### src/rtl/seg7_scroll_ctrl.sv
// Marquee sequencer for the six-digit HEX display bank: holds a loaded message and
// rewrites all six digits every TICK_DIV cycles, shifting one character left each step.
module seg7_scroll_ctrl #(
    parameter int MSG_DEPTH = 16,
    parameter int AW        = 4,
    parameter int TICK_DIV  = 25000000
) (
    input  logic          Clock,
    input  logic          Resetn,
    input  logic          WrEn,
    input  logic [AW-1:0] WrAddr,
    input  logic [6:0]    WrData,
    input  logic [AW:0]   Len,
    input  logic          Start,
    input  logic          Stop,
    output logic          Busy,
    output logic [AW-1:0] Pos,
    output logic [6:0]    Seg_Data,
    output logic [2:0]    Seg_Addr,
    output logic          Seg_Sel
);

    localparam int              TW        = (TICK_DIV > 1) ? $clog2(TICK_DIV) : 1;
    localparam logic [TW-1:0]   TICK_LOAD = TW'(TICK_DIV - 1);
    localparam logic [AW:0]     DEPTH_L   = (AW+1)'(MSG_DEPTH);

    typedef enum logic [1:0] {IDLE, UPDATE, WAIT} state_t;

    state_t          state;
    logic [6:0]      msg_buf [MSG_DEPTH];
    logic [AW-1:0]   last_idx;
    logic [AW-1:0]   rd_idx;
    logic [2:0]      k;
    logic [TW-1:0]   tick;
    logic            stop_pend;
    logic [AW:0]     len_clip;
    logic            start_ok;
    logic [AW-1:0]   pos_next;

    // Circular increment over the active message length; also yields (Pos+k) mod L
    // incrementally, so lengths below six repeat across the digits.
    function automatic logic [AW-1:0] wrap_inc(input logic [AW-1:0] i,
                                               input logic [AW-1:0] last);
        return (i == last) ? '0 : i + 1'b1;
    endfunction

    assign len_clip = (Len > DEPTH_L) ? DEPTH_L : Len;
    assign start_ok = Start && !Stop && (Len != '0);
    assign pos_next = wrap_inc(Pos, last_idx);

    always_ff @(posedge Clock) begin
        if (!Resetn) begin
            state     <= IDLE;
            Busy      <= 1'b0;
            Pos       <= '0;
            Seg_Sel   <= 1'b0;
            Seg_Data  <= '0;
            Seg_Addr  <= '0;
            tick      <= '0;
            k         <= '0;
            stop_pend <= 1'b0;
            last_idx  <= '0;
            rd_idx    <= '0;
            for (int i = 0; i < MSG_DEPTH; i++) msg_buf[i] <= '0;
        end else begin
            if (WrEn) msg_buf[WrAddr] <= WrData;

            unique case (state)
                IDLE: begin
                    Seg_Sel   <= 1'b0;
                    stop_pend <= 1'b0;
                    if (start_ok) begin
                        last_idx <= AW'(len_clip - 1'b1);
                        Pos      <= '0;
                        rd_idx   <= '0;
                        k        <= '0;
                        Busy     <= 1'b1;
                        state    <= UPDATE;
                    end
                end
                UPDATE: begin
                    Seg_Sel  <= 1'b1;
                    Seg_Addr <= 3'd5 - k;
                    Seg_Data <= msg_buf[rd_idx];
                    rd_idx   <= wrap_inc(rd_idx, last_idx);
                    k        <= k + 3'd1;
                    // A Stop during the burst only takes effect once HEX0 is written.
                    if (k == 3'd5) begin
                        if (stop_pend || Stop) begin
                            state     <= IDLE;
                            Busy      <= 1'b0;
                            stop_pend <= 1'b0;
                        end else begin
                            tick  <= TICK_LOAD;
                            state <= WAIT;
                        end
                    end else if (Stop) begin
                        stop_pend <= 1'b1;
                    end
                end
                WAIT: begin
                    Seg_Sel <= 1'b0;
                    if (Stop) begin
                        state <= IDLE;
                        Busy  <= 1'b0;
                    end else if (tick == '0) begin
                        Pos    <= pos_next;
                        rd_idx <= pos_next;
                        k      <= '0;
                        state  <= UPDATE;
                    end else begin
                        tick <= tick - 1'b1;
                    end
                end
                default: begin
                    state <= IDLE;
                    Busy  <= 1'b0;
                end
            endcase
        end
    end

endmodule

### config.mk
export PLATFORM = ihp-sg13g2
export DESIGN_NAME = seg7_scroll_ctrl
export DESIGN_NICKNAME = d
export VERILOG_FILES = /design/src/rtl/seg7_scroll_ctrl.sv
export SDC_FILE = /design/constraint.sdc
export NUM_CORES = 1
export LEC_CHECK = 0
export ABC_AREA = 1
export BUFFER_PORTS_ARGS = -buffer_cell sg13g2_buf_2
export CAP_MARGIN = 10
export CORE_MARGIN = 25
export CORE_UTILIZATION = 49
export CTS_BUF_LIST = sg13g2_buf_4
export DETAILED_ROUTE_END_ITERATION = 10
export HOLD_SLACK_MARGIN = 0.02
export MAX_ROUTING_LAYER = Metal4
export PLACE_DENSITY_LB_ADDON = 0.1
export SYNTH_ARGS = -nofsm -noshare
export SYNTH_HDL_FRONTEND = slang
export SYNTH_SLANG_ARGS = --single-unit
### constraint.sdc
create_clock -name Clock -period 1.82 [get_ports Clock]
set_input_delay 0.091 -clock Clock [delete_from_list [all_inputs] [get_ports Clock]]
set_output_delay 0.091 -clock Clock [all_outputs]
set_load 0.02 [all_outputs]
**Yosys cells after proc, flatten, opt, wreduce, memory -nomap -nowiden**

Memories as Yosys holds them, arrays and structs flattened. A register that Yosys moved wholly into a read port is not among the register bits.
Cells that the tools add are included.

- Flip-flop bits (word level): 48
- Bits in latches: 0
- RAM bits: 112
- Memory bits (read-only): 0
- Input bits: 21
- Word-level logic and storage cells: 95
- Memories kept: 1

- $add $sub $neg: 6
- $mul: 0
- Div/mod/pow operators: 0
- Magnitude comparators: 1
- Eq/ne operators: 16
- Shift-type cells: 0
- Muxes and demuxes: 39
- Bitwise logic cells: 0
- Reduce and logical (&&, ||, !) cells: 22

Memory list:

| name | depth | bits a word | read ports | clocked after Yosys merged registers in | write ports | line | text |
|---|---|---|---|---|---|---|---|
| msg_buf | 16 | 7 | 1 | 1 | 16 | 30 | `logic [6:0] msg_buf [MSG_DEPTH];` |

Operators with widths:

| kind | count |
|---|---|
| $mux W25 | 4 |
| $pmux W25 S2 | 1 |
| $mux W4 | 7 |
| $logic_not A25 Y1 | 1 |
| $sub A25 B1 Y25 const B | 1 |
| $ne A2 B2 Y1 const B | 8 |
| $pmux W4 S3 | 1 |
| $reduce_and A4 Y1 | 3 |
| $mux W1 | 11 |
| $mux W2 | 5 |
| $mux W3 | 3 |
| $ne A3 B3 Y1 const B | 3 |
| $pmux W3 S3 | 1 |
| $add A4 B1 Y4 const B | 2 |
| $eq A4 B4 Y1 | 2 |
| $pmux W4 S2 | 1 |
| $reduce_bool A2 Y1 | 4 |
| $mux W7 | 1 |
| $reduce_or A7 Y1 | 1 |
| $pmux W2 S3 | 1 |
| $reduce_and A3 Y1 | 2 |
| $gt A5 B5 Y1 const B | 1 |
| $reduce_and A5 Y1 | 1 |
| $reduce_bool A5 Y1 | 1 |
| other kinds (15) | 18 |

**Longest topological paths before layout**

Gate-level depths: netlist of the first run.

- Depth after elaboration: 5
- Depth in mapped cells: 14
- Gate-level depth less buffers: 11

**Worst setup path before layout of the first run**

OpenSTA, ideal clock, no wires.

- Kind: register -> register
- From: register tick[0]
- To: register tick[12]
- Data arrival time: 1.586 ns
- Required time: 1.702 ns
- Slack: 0.115 ns
- Stages on the path, launching flop included: 15
- Buffers on the path: 3
- Period minus slack after synthesis: 1.705 ns
- Cells stage by stage: dfrbpq_1 -> nor2_2 -> nand4_1 -> nor3_2 -> nand4_1 -> nor3_2 -> buf_8 -> nand3_1 -> nand2_2 -> nand2_2 -> buf_8 -> buf_16 -> nand2_2 -> nand2_2 -> nor2_2

- Cells in the longest elaborated chain, start to end: 4

RTL lines:

| what | line | text |
|---|---|---|
| from (decl) | 34 | `logic [TW-1:0] tick;` |
| from (signal assigned) | 112 | `tick <= tick - 1'b1;` |
| $sub A25 B1 Y25 | 112 |  |
| $mux W25 | 106 | `end else if (tick == '0) begin` |
| $mux W25 | 103 | `if (Stop) begin` |
| $pmux W25 S2 | 68 | `unique case (state)` |

Several ways; a longest one is shown, not always the timed one. The select of a mux whose other input is x is not followed.
A chain may end at the register's enable or synchronous reset.

**Final worst setup path of the first run**

- From: register tick[1]
- To: register tick[9]

The elaborated chain is that of the path after synthesis.

==> impl_metrics.toml, run 1 <==
[status]
status = "finished with violations"
violations = "max-fanout violations"

[setup_path]
ff2ff_path_depth = 14
cp-start-kind = "flip-flop"
cp_max_fo = 8
path_cells = "nor2_2 > nand4_1 > nor3_2 > nand4_1 > nor3_2 > nand3_1 > buf_1 > nand2_2 > nand2_2 > buf_8 > buf_4 > nand2b_1 > nand2_1 > nor2_1"
cp_slowest_cell = "dfrbpq_2"
crit_family = "simple AND/OR/NAND/NOR gates"
worstSetupPathType = "flip-flop to flip-flop"
r2r_end = "tick[9]"
critical-path-max-stage-delay_ps = 200
cp_num_buf_inv = 3
crit_path_end_kind = "flip-flop"
reg2reg_from = "tick[1]"
r2r_setup_slack_ps = 150
cp.arrival_ps = 1940
critical_path_required_ps = 2090

[synth]
synth-main-ff-cell = "dfrbpq_1"
synthTopCellsByArea = "dfrbpq_1 53%, nand2_1 9.9%, o21ai_1 8.5%"
synth_comb_area_leader = "simple AND/OR/NAND/NOR gates"
synth_area_per_cell_um2 = 15.1
synth_compound_area_share_pct = 14.7
synth.yosys.seq_area_share_pct = 52.8
synth_top_area_share_pct = 52.8
synth_area_leader_cell = "dfrbpq_1"
netlist_instances = 1027
synth_cell_types = 29
ys_top_cells_by_count = "212 x nand2_1, 167 x dfrbpq_1, 146 x o21ai_1, 89 x nor2_1, 78 x a21oi_1"
synth.most_common_cell = "nand2_1"
yosys.area_share.simple_pct = 26.0
synth_area_mm2 = 0.0155
yosysWarnings = 1
synth-seq-cells = 167
synth_mux_area_share_pct = 0
synth_xor_area_share_pct = 1.22

[grt]
gr-usage-all-layers_pct = 11.3
antenna_found_initial = 0
grt_pass1_vias = 7643
grt_pass1_wl_mm = 48.9
grt_max_degree = 17
grt-ovfl-total = 0

[power]
p_clk_share_pct = 25.5
totalPowerFinal_mw = 7.51
p_sw_mw = 1.33
p_comb_share_pct = 7.0
ir_drop_uv = 21000
p_leak_nw = 846
intPower_mw = 6.19
pwr-share-seq_pct = 67.4
power_density_mw_per_mm2 = 413
p_sw_share_pct = 17.6

[job]
cap_viol_max_count = 0

[floorplanning]
ios = 37
num_rows = 46
start_util_pct = 50.3
die_w_um = 228
die_h_um = 228
core-area_mm2 = 0.0308
tap_cells = 0
die_area_mm2 = 0.0519

[route]
route.detailed.drc = 0
ant_nets = 0
via_per_inst = 5.61
num_vias = 7465
first_iter_violations = 349
wl_mm = 31.6
firstDrtPassIters = 5
wl_per_cell_um = 23.7

[timing]
fanout_violations = 1
clock.fmax_mhz = 598
finalCritPeriodShare_pct = 91.9
slew_headroom_pct = 84.2
setup_violations = 0
max_slew.worst_pin.slew_ps = 397
finalMaxSlewViolations = 0
fin_skew_ps = 9.06
period_needed_ps = 1670
final-hold-violation-count = 0

[clocking]
clock_path_buffers = 3
cts_sinks = 167
cts_tree = "done"
clk_latency_ps = 400
clockRootBuffer = "buf_4"
h-tree-depth = 5
path_clk_slew_ps = 40
cts_buffers = 49

[min_path]
hp-class = "input port to flip-flop"
worstHoldStart = "Len[2]"
worstHoldPathCells = 5
hold_path_end = "last_idx[2]"

[place]
placed_cells = 1254
gp_congestion = 0.585
io_buffers = 36
dpl.hpwl_mm = 23.6

[cells_and_area]
area_delta_synth_final_pct = 17.4
fin_nets = 1346
nFillCells = 1763
drive_gt1_share_pct = 11.4
antenna_cells = 0
final_cells = 1330
==> metrics by stage <==
stage / area (µm²) / setup TNS (ps) / util, % / setup WS, ps / hold slack (ps)
2_1_floorplan: 16700 / 0 / - / 115 / 233
3_3_place_gp: 17100 / 0 / 55.6 / 106 / 275
3_5_place_dp: 17100 / 0 / 55.6 / 27.9 / 279
4_1_cts: 18100 / 0 / 58.6 / 3.12 / 23.3
5_1_grt: 18200 / -28.2 / 59.1 / -14.6 / 20.0
6_report: 18200 / 0 / 59.1 / 147 / 51.3
==> layout by cell type, fill, tap and decap left out, drive strengths merged <==
cell / Yosys / final
nor2b: 10 / 10
nor2: 110 / 110
and2: 1 / 1
nand4: 3 / 3
nand3: 65 / 65
dlygate4sd3: 0 / 11
nand3b: 2 / 2
nor3: 21 / 21
nand2b: 41 / 41
inv: 60 / 67
a21oi: 79 / 79
xnor2: 3 / 3
nand2: 236 / 236
nor4: 3 / 3
tiehi: 1 / 167
o21ai: 146 / 146
a221oi: 12 / 12
dfrbpq: 167 / 167
xor2: 10 / 10
buf: 51 / 170
a22oi: 6 / 6
==> worst max-delay path by stage <==
stage / from / to / cells after the start
after detailed placement: tick[0] / tick[9] / 12
after CTS: tick[0] / tick[9] / 12
after global routing: tick[1] / tick[2] / 14
after global placement: tick[0] / tick[9] / 12
final: tick[1] / tick[9] / 14
after floorplan: tick[0] / tick[12] / 14
==> logic make-up after synthesis <==
group / after synthesis
other cells: 1
simple gates: 492
compound gates: 243
flops: 167
buf+inv: 111
xor+xnor: 13
==> worst register-to-register path: cells and delay by family, from the launching register on <==
kind | cells | stage delay [ps]
buf+inv | 3 | 300
flops | 1 | 200
simple gates | 11 | 1050
==> state kept, by name, summed over array words and instances (netlist names), 2 cells and up <==
signal    cells
Pos           4
Seg_Addr      3
Seg_Data      7
k             3
last_idx      4
msg_buf     112
rd_idx        4
state         2
tick         25
==> layout make-up <==
class	instances	area [µm²]	share of cell area [%]
Clock buffer	49	711	3.91
Clock inverter	7	38.1	0.209
Inverter	60	330	1.81
Multi-Input combinational cell	748	6510	35.8
Sequential cell	167	8180	45.0
Tie cell	167	1210	6.66
Timing Repair Buffer	132	1210	6.65
==> layer usage <==
metal | track usage, % | vias up | wire length [µm]
Metal1 | - | 3973 | -
Metal2 | 20.3 | 3359 | 17000
Metal3 | 13.0 | 133 | 13700
Metal4 | 0.0339 | 0 | 822
Metal5 | - | - | 0
==> repair_timing <==
| item | in CTS | in global routing |
|---|---|---|
| setup endpoints to repair | 0 | 38 |
| setup buffers | 0 | 9 |
| endpoints found under the hold margin | 21 | 0 |
| hold buffers | 11 | 0 |
| resized for setup | 0 | 15 |
==> power by group through the flow <==
| stage | Combinational (mW) | Sequential, mW | Clock, mW |
|---|---|---|---|
| CTS | 0.519 | 5.06 | 1.95 |
| floorplan | 0.312 | 5.12 | 0 |
| global placement | 0.499 | 5.13 | 0 |
| global route | 0.591 | 5.06 | 2.11 |
| finish | 0.527 | 5.07 | 1.92 |
| detailed placement | 0.503 | 5.13 | 0 |
(Power assumes the default switching activity.)
==> run 2, diff against run 1 <==
--- a/config.mk
+++ b/config.mk
@@ -5,13 +5,12 @@
 export SDC_FILE = /design/constraint.sdc
 export NUM_CORES = 1
 export LEC_CHECK = 0
-export ABC_AREA = 1
-export BUFFER_PORTS_ARGS = -buffer_cell sg13g2_buf_2
 export CAP_MARGIN = 10
 export CORE_MARGIN = 25
 export CORE_UTILIZATION = 49
 export CTS_BUF_LIST = sg13g2_buf_4
 export DETAILED_ROUTE_END_ITERATION = 10
+export DONT_BUFFER_PORTS = 1
 export HOLD_SLACK_MARGIN = 0.02
 export MAX_ROUTING_LAYER = Metal4
 export PLACE_DENSITY_LB_ADDON = 0.1
==> impl_metrics.toml, run 2 <==
[status]
status = "finished with violations"
violations = "max-fanout violations"

[synth]
synth_top_area_share_pct = 51.4
synth_mux_area_share_pct = 6.82
yosysWarnings = 1
synth-main-ff-cell = "dfrbpq_1"
synth.yosys.seq_area_share_pct = 51.4
synth_area_mm2 = 0.0159
synth-seq-cells = 167
synth_comb_area_leader = "simple AND/OR/NAND/NOR gates"
synth_xor_area_share_pct = 1.28
synth_cell_types = 38
yosys.area_share.simple_pct = 20.9
synth_area_per_cell_um2 = 16.6
synthTopCellsByArea = "dfrbpq_1 51%, nand2_1 12%, o21ai_1 8.9%"
netlist_instances = 958
synth_area_leader_cell = "dfrbpq_1"
ys_top_cells_by_count = "259 x nand2_1, 167 x dfrbpq_1, 156 x o21ai_1, 75 x buf_1, 49 x a21oi_1"
synth.most_common_cell = "nand2_1"
synth_compound_area_share_pct = 13.8

[clocking]
cts_setup_buffers = 0
clockRootBuffer = "buf_4"
clk_latency_ps = 400
h-tree-depth = 5
path_clk_slew_ps = 40
cts_tree = "done"
cts_sinks = 167
cts_buffers = 49
clock_path_buffers = 3

[floorplanning]
num_rows = 47
die_h_um = 230
core-area_mm2 = 0.0319
start_util_pct = 49.9
ios = 37
die_w_um = 230
tap_cells = 0
die_area_mm2 = 0.0530

[route]
ant_nets = 0
wl_per_cell_um = 24.6
wl_mm = 31.6
via_per_inst = 5.85
first_iter_violations = 340
route.detailed.drc = 0
num_vias = 7528
firstDrtPassIters = 4

[min_path]
worstHoldPathCells = 4
hp-class = "input port to flip-flop"

[timing]
finalCritPeriodShare_pct = 88.0
max_slew.worst_pin.slew_ps = 503
rsz0062_at_grt = "no"
fanout_violations = 1
final-hold-violation-count = 0
timing.setup.tns_ps = 0
fin_skew_ps = 11.9
period_needed_ps = 1600
setup_violations = 0
finalMaxSlewViolations = 0
clock.fmax_mhz = 624
slew_headroom_pct = 79.9

[place]
io_buffers = 0
placed_area_mm2 = 0.0168
gp_congestion = 0.588
dpl.hpwl_mm = 20.1

[cells_and_area]
top_register = "msg_buf"
largest_register_ffs = 112
antenna_cells = 0
fin_nets = 1302
design_area_mm2 = 0.0197
utilization_pct = 61.6
area_delta_synth_final_pct = 23.4
top_regs = "msg_buf (112), tick (25), Seg_Data (7)"
final_cell_mix = "259 x nand2_1, 167 x dfrbpq_1, 167 x tiehi, 156 x o21ai_1, 121 x dlygate4sd3_1"
drive_gt1_share_pct = 6.30
final_common_cell = "nand2_1"

[setup_path]
crit_path_end_kind = "flip-flop"
cp_max_fo = 8
cp-start-kind = "flip-flop"
critical-path-max-stage-delay_ps = 340
cp.arrival_ps = 1880
worstSetupPathType = "flip-flop to flip-flop"
cp_slowest_cell = "nand4_1"
endpoint = "rd_idx[1]"
r2r_end = "rd_idx[1]"
critical_path_required_ps = 2090
r2r_setup_slack_ps = 220
worst-path-stages = 6
cp_num_buf_inv = 0
path_cells = "nor4_2 > and4_1 > nand4_1 > nor2b_1 > o21ai_1 > a21oi_1"
reg2reg_from = "tick[0]"
startpoint = "tick[0]"
ff2ff_path_depth = 6
crit_family = "simple AND/OR/NAND/NOR gates"

[grt]
gr-usage-all-layers_pct = 10.9
grt_pass1_vias = 7616
antenna_found_initial = 0
grt_max_degree = 85
grt-ovfl-total = 0
grt_pass1_wl_mm = 49.1

[power]
ir_drop_uv = 5340
power_density_mw_per_mm2 = 374
p_leak_nw = 867

[job]
cap_viol_max_count = 0
[run 2: cell families after synthesis]
| logic type | after synthesis |
|---|---|
| XOR/XNOR | 14 |
| other | 1 |
| AND/OR/NAND/NOR | 406 |
| AO/OA/AOI/OAI | 232 |
| multiplexers | 29 |
| buffers and inverters | 109 |
| flip-flops | 167 |
[run 2: how the worst min path moves through the flow]
stage | startpoint | to | slack [ps]
6_report | WrAddr[1] | msg_buf[3][2] | 40
5_1_grt | WrAddr[3] | msg_buf[9][2] | 30
4_1_cts | WrAddr[1] | msg_buf[3][2] | 20
3_5_place_dp | WrData[2] | msg_buf[0][2] | 200
3_3_place_gp | WrData[5] | msg_buf[2][5] | 200
2_1_floorplan | Len[0] | last_idx[0] | 240
[run 2: metal layers]
metal	wire [µm]	track usage, %	share of wire, %	vias to the layer above
Metal1	-	-	-	3917
Metal2	16800	19.7	53	3488
Metal5	0	-	0	-
Metal3	14000	12.6	44	123
Metal4	824	0	2.6	0
[run 2: cell type report]
| cell class | instances | area [µm²] |
|---|---|---|
| flip-flops and latches | 167 | 8180 |
| multi-input cells | 681 | 6810 |
| fillers | 1660 | 12200 |
| inverters | 17 | 94.3 |
| clock inverters | 7 | 38.1 |
| clock buffers | 49 | 711 |
| repair buffers | 198 | 2610 |
| tie cells | 167 | 1210 |
[run 2: tightest hold or removal path: cells and delay by family]
family,cells,cell delay [ps]
simple gates,3,270
compound gates,1,40
[run 2: metrics by stage]
stage | hold slack [ps] | total power [mW] | worst slack, ps | instances
4_1_cts | 20.2 | 7.35 | 23.1 | 1264
3_3_place_gp | 198 | 5.38 | 225 | 1087
3_5_place_dp | 203 | 5.38 | 231 | 1087
5_1_grt | 25.3 | 7.58 | 63.8 | 1286
6_report | 40.7 | 7.35 | 218 | 1286
2_1_floorplan | 239 | 5.38 | 424 | 1124
[run 2: repair_timing]
item,in CTS,in global routing
endpoints found under the hold margin,135,0
hold buffers,121,0
setup endpoints to repair,0,0
resized for setup,0,0
[run 2: power by group]
group	switching (mW)	internal [mW]
clock network	0.927	0.996
logic	0.199	0.192
registers	0.0253	5.01
==> run 3, diff against run 2 <==
--- a/config.mk
+++ b/config.mk
@@ -11,9 +11,10 @@
 export CTS_BUF_LIST = sg13g2_buf_4
 export DETAILED_ROUTE_END_ITERATION = 10
 export DONT_BUFFER_PORTS = 1
-export HOLD_SLACK_MARGIN = 0.02
+export HOLD_SLACK_MARGIN = 0.06
 export MAX_ROUTING_LAYER = Metal4
 export PLACE_DENSITY_LB_ADDON = 0.1
+export SLEW_MARGIN = 20
 export SYNTH_ARGS = -nofsm -noshare
 export SYNTH_HDL_FRONTEND = slang
 export SYNTH_SLANG_ARGS = --single-unit
==> impl_metrics.toml, run 3 (synthesized netlist as in run 2, its figures left out) <==
[clocking]
cts_setup_buffers = 0
postCtsHoldBufs = 152
cts_tree = "done"
cts_sinks = 167
cts_resized = 0
cts_buffers = 49
path_clk_slew_ps = 40
h-tree-depth = 5
clk_latency_ps = 400
clockRootBuffer = "buf_4"
clock_path_buffers = 3

[grt]
grt_pass1_vias = 7764
antenna_found_initial = 0
gr-usage-all-layers_pct = 11.1
grt_pass1_wl_mm = 50.2
grt-ovfl-total = 0
grt_max_degree = 85

[cells_and_area]
area_delta_synth_final_pct = 26.6
multi_input_area_mm2 = 0.00681
final_cell_mix = "259 x nand2_1, 167 x dfrbpq_1, 167 x tiehi, 156 x o21ai_1, 152 x dlygate4sd3_1"
fin_nets = 1333
final_common_cell = "nand2_1"
antenna_cells = 0
seq_area_mm2 = 0.00818
top_register = "msg_buf"
design_area_mm2 = 0.0202
top_regs = "msg_buf (112), tick (25), Seg_Data (7)"
drive_gt1_share_pct = 6.15
largest_register_ffs = 112
nFillCells = 1628

[setup_path]
cp_max_fo = 7
cp-start-kind = "input port"
worstSetupPathType = "input port to flip-flop"
r2r_end = "rd_idx[1]"
critical-path-max-stage-delay_ps = 440
cp_num_buf_inv = 4
crit_path_end_kind = "flip-flop"
crit_top_cell = "dlygate4sd3_1"
cp.arrival_ps = 2000
crit_family = "buffers and inverters"
cp_slowest_cell = "dlygate4sd3_1"
critical_path_required_ps = 2100
ff2ff_path_depth = 6
r2r_setup_slack_ps = 220
reg2reg_from = "tick[0]"
path_cells = "dlygate4sd3_1 > nor3_1 > buf_1 > nand2_1 > dlygate4sd3_1 > o21ai_1 > dlygate4sd3_1"

[timing]
period_needed_ps = 1720
final-hold-violation-count = 0
rsz0062_at_grt = "no"
setup_violations = 0
fin_skew_ps = 12.6
clock.fmax_mhz = 582
fanout_violations = 1
finalMaxSlewViolations = 0
finalCritPeriodShare_pct = 94.5
max_slew.worst_pin.slew_ps = 475
slew_headroom_pct = 81.0
hold_slack_ps = 73.0
timing.setup.tns_ps = 0

[route]
wl_per_cell_um = 24.5
num_vias = 7603
wl_mm = 32.2
via_per_inst = 5.77
ant_nets = 0
first_iter_violations = 360
route.detailed.drc = 0
firstDrtPassIters = 4

[min_path]
worstHoldStart = "Resetn"
hp-class = "input port to flip-flop"
worstHoldPathCells = 4
hold_path_end = "msg_buf[12][3]"

[place]
placed_area_mm2 = 0.0168
io_buffers = 0
gp_congestion = 0.588
dpl.hpwl_mm = 20.1

[floorplanning]
start_util_pct = 49.9
die_w_um = 230
num_rows = 47
ios = 37
core-area_mm2 = 0.0319
die_h_um = 230
die_area_mm2 = 0.0530
tap_cells = 0

[job]
cap_viol_max_count = 0

[power]
intPower_mw = 6.21
p_comb_share_pct = 5.5
p_sw_mw = 1.15
ir_drop_uv = 5420
p_clk_share_pct = 26.1
power_density_mw_per_mm2 = 365
p_sw_share_pct = 15.6
p_leak_nw = 846
pwr-share-seq_pct = 68.4

[status]
status = "finished with violations"
violations = "max-fanout violations"
## run 3: cell count changes in the layout (fill, tap and decap cells not counted), sizes merged
cell / before / now
dlygate4sd3: 121 / 152
## run 3: metrics by stage
step / cells / util [%] / setup slack, ps / power (mW)
after floorplan: 1124 / - / 424 / 5.38
after global placement: 1087 / 52.6 / 225 / 5.38
after detailed placement: 1087 / 52.6 / 231 / 5.38
after CTS: 1295 / 62.7 / 23.1 / 7.36
after global routing: 1317 / 63.2 / 63.8 / 7.59
final: 1317 / 63.2 / 101 / 7.36
## run 3: routing by layer
layer,GRT usage (%),vias up,wire (µm)
Metal2,20.4,3479,17600
Metal1,-,3980,-
Metal5,-,-,0
Metal3,12.6,144,13900
Metal4,0,0,749
## run 3: cell type report
| cell class | instances | area share, % |
|---|---|---|
| Clock buffer | 49 | 3.53 |
| Inverter | 17 | 0.468 |
| Multi-Input combinational cell | 681 | 33.8 |
| Sequential cell | 167 | 40.6 |
| Timing Repair Buffer | 229 | 15.4 |
| Clock inverter | 7 | 0.189 |
| Tie cell | 167 | 6.01 |
## run 3: worst max path at each step
stage              start             to  slack, ps  cells past startpoint
2_1_floorplan   tick[17]        tick[2]        420                      9
3_3_place_gp     tick[0]      rd_idx[2]        220                      6
3_5_place_dp     tick[0]      rd_idx[2]        230                      6
4_1_cts           Resetn       tick[19]         20                      6
5_1_grt          tick[6]           k[1]         60                      6
6_report       WrAddr[0]  msg_buf[0][2]        100                      7
## run 3: worst min-delay path, delay by kind of cell
family	cells	cell delay (ps)
and+or+nand+nor	3	280
AOI/OAI and AO/OA	1	60
## run 3: power groups by stage
stage,clock network (mW),registers [mW],logic (mW)
after floorplan,0,5.09,0.285
after global placement,0,5.10,0.278
after detailed placement,0,5.10,0.280
after CTS,1.94,5.04,0.382
after global routing,2.12,5.04,0.439
final,1.92,5.04,0.403
